$ cat config.mk
export PLATFORM = asap7
export DESIGN_NAME = stream_feeder
export DESIGN_NICKNAME = d
export VERILOG_FILES = /design/src/rtl/stream_feeder_pkg.sv /design/src/rtl/feeder_skid.sv /design/src/rtl/stream_feeder.sv
export SDC_FILE = /design/constraint.sdc
export NUM_CORES = 1
export LEC_CHECK = 0
export BUFFER_PORTS_ARGS = -buffer_cell BUFx2_ASAP7_75t_R
export CAP_MARGIN = 20
export CORE_AREA = 1 1 14.8 15
export CORNER = BC
export CTS_BUF_LIST = BUFx2_ASAP7_75t_R BUFx4_ASAP7_75t_R BUFx8_ASAP7_75t_R
export DETAILED_ROUTE_END_ITERATION = 16
export DIE_AREA = 0 0 15.8 16
export GPL_ROUTABILITY_DRIVEN = 0
export PLACE_DENSITY = 0.84
export SYNTH_ARGS = -nofsm -noshare
export SYNTH_HDL_FRONTEND = slang
export SYNTH_SLANG_ARGS = --single-unit
$ cat constraint.sdc
# times in ps, capacitances in fF
create_clock -name clk -period 460 [get_ports clk]
set_clock_uncertainty 15 [all_clocks]
set_input_delay 92 -clock clk [delete_from_list [all_inputs] [get_ports clk]]
set_output_delay 92 -clock clk [all_outputs]
set_load 0.5 [all_outputs]
$ cat src/rtl/stream_feeder_pkg.sv
// Shared constants, frame-length helper and FSM state type for stream_feeder.
package stream_feeder_pkg;

  localparam int HEAD_LEN     = 6;
  localparam int BODY_LEN     = 64;
  localparam int FLAG_TIMEOUT = 4;
  localparam int CNT_W        = 15;

  typedef logic [CNT_W-1:0] cnt_t;

  typedef enum logic [2:0] {
    IDLE,
    HEAD,
    BODY,
    DRAIN,
    DONE
  } state_e;

  function automatic cnt_t frame_len(input logic [7:0] nb);
    return cnt_t'(HEAD_LEN) + cnt_t'(nb) * cnt_t'(BODY_LEN);
  endfunction

endpackage

$ cat src/rtl/feeder_skid.sv
// One-entry skid register: parks a returning SRAM beat while the consumer stalls.
module feeder_skid #(
  parameter int DATA_W = 64
) (
  input  logic              clk,
  input  logic              rst_n,
  input  logic              load_i,
  input  logic              drain_i,
  input  logic [DATA_W-1:0] data_i,
  output logic              full_o,
  output logic [DATA_W-1:0] data_o
);

  logic              full_q;
  logic [DATA_W-1:0] data_q;

  // NOTE: the data register is reset as well, so nothing stale can surface after reset.
  always_ff @(posedge clk or negedge rst_n) begin
    if (!rst_n) begin
      full_q <= 1'b0;
      data_q <= '0;
    end else if (load_i) begin
      full_q <= 1'b1;
      data_q <= data_i;
    end else if (drain_i) begin
      full_q <= 1'b0;
    end
  end

  assign full_o = full_q;
  assign data_o = data_q;

endmodule

$ cat src/rtl/stream_feeder.sv
// Streams header + num_blocks bodies from SRAM to the datapath with hold/skid handling.
// Optional `FEEDER_FLAG_CHECK_EN`: counts ret_flag pulses and raises sticky err on mismatch.
module stream_feeder
  import stream_feeder_pkg::*;
#(
  parameter int DATA_W = 64,
  parameter int ADDR_W = 12
) (
  input  logic              clk,
  input  logic              rst_n,
  input  logic              start,
  input  logic [ADDR_W-1:0] base_addr,
  input  logic [7:0]        num_blocks,
  input  logic              hold,
  output logic              mem_rd_en,
  output logic [ADDR_W-1:0] mem_addr,
  input  logic [DATA_W-1:0] mem_rd_data,
  output logic              out_vld,
  output logic [DATA_W-1:0] out_data,
  output logic              busy,
  output logic              done,
  input  logic              ret_flag,
  output logic              err
);

  state_e            state_q, state_d;
  logic [ADDR_W-1:0] base_q;
  logic [7:0]        nblk_q;
  cnt_t              total_q, rd_cnt_q, out_cnt_q;
  logic              rd_vld_q;
  logic              skid_full;
  logic [DATA_W-1:0] skid_data;
  logic              accept, rd_en, head_last, last_issue, last_beat, drain_exit;

  assign accept     = (state_q == IDLE) && start;
  assign rd_en      = ((state_q == HEAD) || (state_q == BODY)) && (rd_cnt_q != total_q)
                      && !hold && !skid_full;
  assign head_last  = rd_en && (rd_cnt_q == cnt_t'(HEAD_LEN - 1));
  assign last_issue = rd_en && (rd_cnt_q == total_q - cnt_t'(1));
  assign last_beat  = out_vld && (out_cnt_q == total_q - cnt_t'(1));

  // A beat returning under hold is parked; reads stay blocked until it is emitted.
  feeder_skid #(.DATA_W(DATA_W)) u_skid (
    .clk     (clk),
    .rst_n   (rst_n),
    .load_i  (rd_vld_q & hold),
    .drain_i (skid_full & ~hold),
    .data_i  (mem_rd_data),
    .full_o  (skid_full),
    .data_o  (skid_data)
  );

  always_ff @(posedge clk or negedge rst_n) begin
    if (!rst_n) state_q <= IDLE;
    else        state_q <= state_d;
  end

  // NOTE: state_d gets a default first so every path assigns it and no latch is inferred.
  always_comb begin
    state_d = state_q;
    case (state_q)
      IDLE:    if (start) state_d = HEAD;
      HEAD:    if (head_last) state_d = (nblk_q != 8'd0) ? BODY : DRAIN;
      BODY:    if (last_issue) state_d = DRAIN;
      DRAIN:   if (drain_exit) state_d = DONE;
      DONE:    state_d = IDLE;
      default: state_d = IDLE;
    endcase
  end

  always_comb begin
    mem_rd_en = rd_en;
    mem_addr  = rd_en ? base_q + rd_cnt_q[ADDR_W-1:0] : '0;
    out_vld   = (rd_vld_q | skid_full) & ~hold;
    out_data  = out_vld ? (skid_full ? skid_data : mem_rd_data) : '0;
    busy      = (state_q == HEAD) || (state_q == BODY) || (state_q == DRAIN);
    done      = (state_q == DONE);
  end

  // NOTE: non-blocking assignments so every register samples the pre-edge values of the others.
  always_ff @(posedge clk or negedge rst_n) begin
    if (!rst_n) begin
      base_q    <= '0;
      nblk_q    <= '0;
      total_q   <= '0;
      rd_cnt_q  <= '0;
      out_cnt_q <= '0;
      rd_vld_q  <= 1'b0;
    end else begin
      rd_vld_q <= rd_en;
      if (accept) begin
        base_q    <= base_addr;
        nblk_q    <= num_blocks;
        total_q   <= frame_len(num_blocks);
        rd_cnt_q  <= '0;
        out_cnt_q <= '0;
      end else begin
        if (rd_en)   rd_cnt_q  <= rd_cnt_q + cnt_t'(1);
        if (out_vld) out_cnt_q <= out_cnt_q + cnt_t'(1);
      end
    end
  end

`ifdef FEEDER_FLAG_CHECK_EN
  logic [8:0] flag_cnt_q, flag_nxt;
  logic [2:0] tmo_q;
  logic       tail_q, err_q, flag_match, flag_tmo;

  assign flag_nxt   = flag_cnt_q + {8'd0, busy & ret_flag};
  assign flag_match = (flag_nxt == {1'b0, nblk_q});
  assign flag_tmo   = (tmo_q == 3'(FLAG_TIMEOUT - 1));
  // The flag wait opens on the last beat and closes on a count match or the timeout.
  assign drain_exit = (last_beat || tail_q) && (flag_match || flag_tmo);

  always_ff @(posedge clk or negedge rst_n) begin
    if (!rst_n) begin
      flag_cnt_q <= '0;
      tmo_q      <= '0;
      tail_q     <= 1'b0;
      err_q      <= 1'b0;
    end else if (accept) begin
      flag_cnt_q <= '0;
      tmo_q      <= '0;
      tail_q     <= 1'b0;
      err_q      <= 1'b0;
    end else begin
      flag_cnt_q <= flag_nxt;
      if (last_beat) tail_q <= 1'b1;
      if ((state_q == DRAIN) && (last_beat || tail_q)) tmo_q <= tmo_q + 3'd1;
      if ((state_q == DRAIN) && drain_exit) err_q <= !flag_match;
    end
  end

  assign err = err_q;
`else
  logic unused_ret_flag;
  assign unused_ret_flag = ret_flag;
  assign drain_exit      = last_beat;
  assign err             = 1'b0;
`endif

endmodule

==> out/qor.yml <==
cts_hold_buffers: 0
dieArea_sq_um: 253
dr_wl_m3_microns: 984
crit_arrival_ps: 384
status: "complete, but fails checks"
swShare: 0.362
crit_type: "reg2out"
failed_checks: "negative setup slack"
syn_to_final_growth_pct: 19.7
design_area_sq_um: 130
synth_warnings: 1
max_freq_mhz: 2040
pwr-share-seq: 0.370
p_per_area_nw_per_um2: 15100
die-height_microns: 16
final_layout_size_suffix_gt1_frac: 0.388
synth_cell_types: 31
grt_first_pass_wirelength_mm: 3.40
final_common_cell: "BUFx2"
nets: 1127
timing.final.crit_share: 1.07
port_buffers: 167
syn_area_sq_um: 108
via_per_inst: 7.01
hpwl_mm: 1.54
drt-initial-drc-count: 267
initial_core_util: 0.572
hp-class: "in2reg"
wirelength_mm: 2.12
combPwrFrac: 0.450
cp-end-kind: "primary output"
dr.pass1.iters: 4
cts_tree: "built"
drc: 0
ys.flop_type: "DFFASRHQNx1"
setup_ws_ps: -31.3
worst_pin_slew_ps: 274
htree_levels: 4
diodes: 0
p_int_w: 0.00125
power_leakage_nw: 70.3
cts_sinks: 120
vias: 8051
path_clk_slew_ps: 13
m2Wirelength_microns: 758
clockBufferDepth: 2
rsz0062_at_grt: "true"
ir_drop_uv: 4580
max_cap_violations: 0
min_from: "base_addr[7]"
grt_pass1_vias: 7189
design.core.area_sq_um: 190
die_x_microns: 15.8
slew_violations: 0
ys_ff_latch: 120
yosysSeqAreaShare: 0.419
place_ws_ps: 15.4
cp-startpoint: "base_q[0]"
grt-ovfl-total: 0
p_switching_w: 0.000709
fin_crit_ps: 491
routed.top_layer: "M5"
grt_max_degree: 128
avgSynthCellArea_sq_um: 0.139
post_dp_cell_area_sq_um: 126
setup_violations: 1
crit_required_ps: 353
final_antenna_net_count: 0
r2r_start: "rd_cnt_q[9]"
async_flop_share: 1.00
slew-limit-headroom: 0.143
crit_fanout: 2
row_count: 51
start_kind: "flop"
detail_route.wl_per_cell_microns: 1.85
syn_inst: 778
layout_common_cells: "BUFx2 (165), DFFASRHQNx1 (120), TIEHIx1 (120)"
clockRootBuffer: "BUFx4"
clock_latency_ps: 58
io_pins: 170
hold_viol: 0
p_clk_frac: 0.180
m4_wirelength_microns: 288
grt_util_all_layers: 0.101
cts_buffers: 17
synth_stat cells, types with 4 or more instances:
cell type | instances | area (sq um)
OA211x2 | 72 | 8.40
OA22x2 | 4 | 0.583
OR2x2 | 11 | 0.962
NOR2x1 | 87 | 7.61
OR4x1 | 4 | 0.408
MAJx2 | 5 | 0.656
AND3x1 | 30 | 2.62
OR3x1 | 21 | 1.84
INVx1 | 32 | 1.40
OA21x2 | 17 | 1.74
XOR2x2 | 21 | 3.37
OR5x1 | 4 | 0.467
AO21x1 | 93 | 8.14
BUFx2 | 63 | 4.59
XNOR2x2 | 25 | 4.01
DFFASRHQNx1 | 120 | 45.5
AND5x1 | 6 | 0.700
AND2x2 | 35 | 3.06
OAI21x1 | 8 | 0.933
AND4x1 | 15 | 1.53
NAND2x1 | 89 | 7.79
power groups by stage:
stage                     Sequential [W]  Combinational, W  Clock [W]
final                           0.000723          0.000880   0.000351
after global routing            0.000733          0.000918   0.000366
after CTS                       0.000722          0.000879   0.000354
after detailed placement        0.000729          0.000874          0
after global placement          0.000726          0.000866          0
after floorplan                 0.000697          0.000757          0
repair_timing:
item,CTS,global route
setup buffers,2,0
setup endpoints to repair,2,3
gates resized for setup,2,0
pin swaps,4,1
per-layer routing:
| layer | track usage | up-vias |
|---|---|---|
| M1 | - | 3050 |
| M2 | 0.243 | 4316 |
| M3 | 0.188 | 589 |
| M4 | 0.0350 | 96 |
| M5 | 0.0337 | 0 |
| M6 | 0 | 0 |
| M7 | 0 | - |
critical path, cell delays in order, from the launching register on:
cell and delay [ps]:
DFFASRHQNx1 42, OR2x2 21, FAx1 15, INVx1 12, FAx1 28, FAx1 24
MAJx2 25, AO21x1 18, OA211x2 27, OR3x1 25, MAJx2 22, MAJx2 20
XNOR2x2 20, AND2x2 14, BUFx3 12
state kept, by name (all words and copies together) (netlist names):
signal / cells
base_q: 12
nblk_q: 7
out_cnt_q: 15
rd_cnt_q: 15
rd_vld_q: 1
state_q: 3
total_q: 2
u_skid.data_o: 64
u_skid.full_o: 1
area by class of cell:
type,instances,area [sq um]
Sequential cell,120,45.5
Clock buffer,18,3.08
Multi-Input combinational cell,561,57.0
Fill cell,1042,59.7
Timing Repair Buffer,182,13.7
Clock inverter,13,0.962
Inverter,32,1.43
Tie cell,121,5.29
Tap cell,102,2.97
through the flow:
| stage | utilization | total power [W] | instances | hold slack, ps | TNS [ps] |
|---|---|---|---|---|---|
| 6_report | 0.685 | 0.00195 | 1149 | 30.8 | -31.3 |
| 5_1_grt | 0.685 | 0.00202 | 1149 | 27.2 | -67.3 |
| 4_1_cts | 0.685 | 0.00196 | 1149 | 29.7 | -38.9 |
| 3_5_place_dp | 0.663 | 0.00160 | 1116 | 36.5 | 0 |
| 3_3_place_gp | 0.663 | 0.00159 | 1116 | 36.2 | 0 |
| 2_1_floorplan | - | 0.00145 | 897 | 34.6 | 0 |
final timing paths:
check | to | slack [ps] | cells after the start
min | base_q[7] | 31 | 2
max reg2reg | rd_cnt_q[14] | 116 | 9
max in group asynchronous | base_q[2] | 303 | 2
max | mem_addr[10] | -31 | 14
min in group asynchronous | u_skid.data_o[40] | 41 | 1
min reg2reg | u_skid.data_o[9] | 37 | 2
cell families after synthesis:
| group | share of synthesized area |
|---|---|
| adder cells (fa/ha/maj) | 0.0117 |
| XOR/XNOR | 0.0680 |
| AO/OA/AOI/OAI | 0.193 |
| AND/OR/NAND/NOR | 0.252 |
| other | 0.000806 |
| buffers and inverters | 0.0552 |
| flip-flops | 0.419 |
Power figures use the tool's default switching activity.
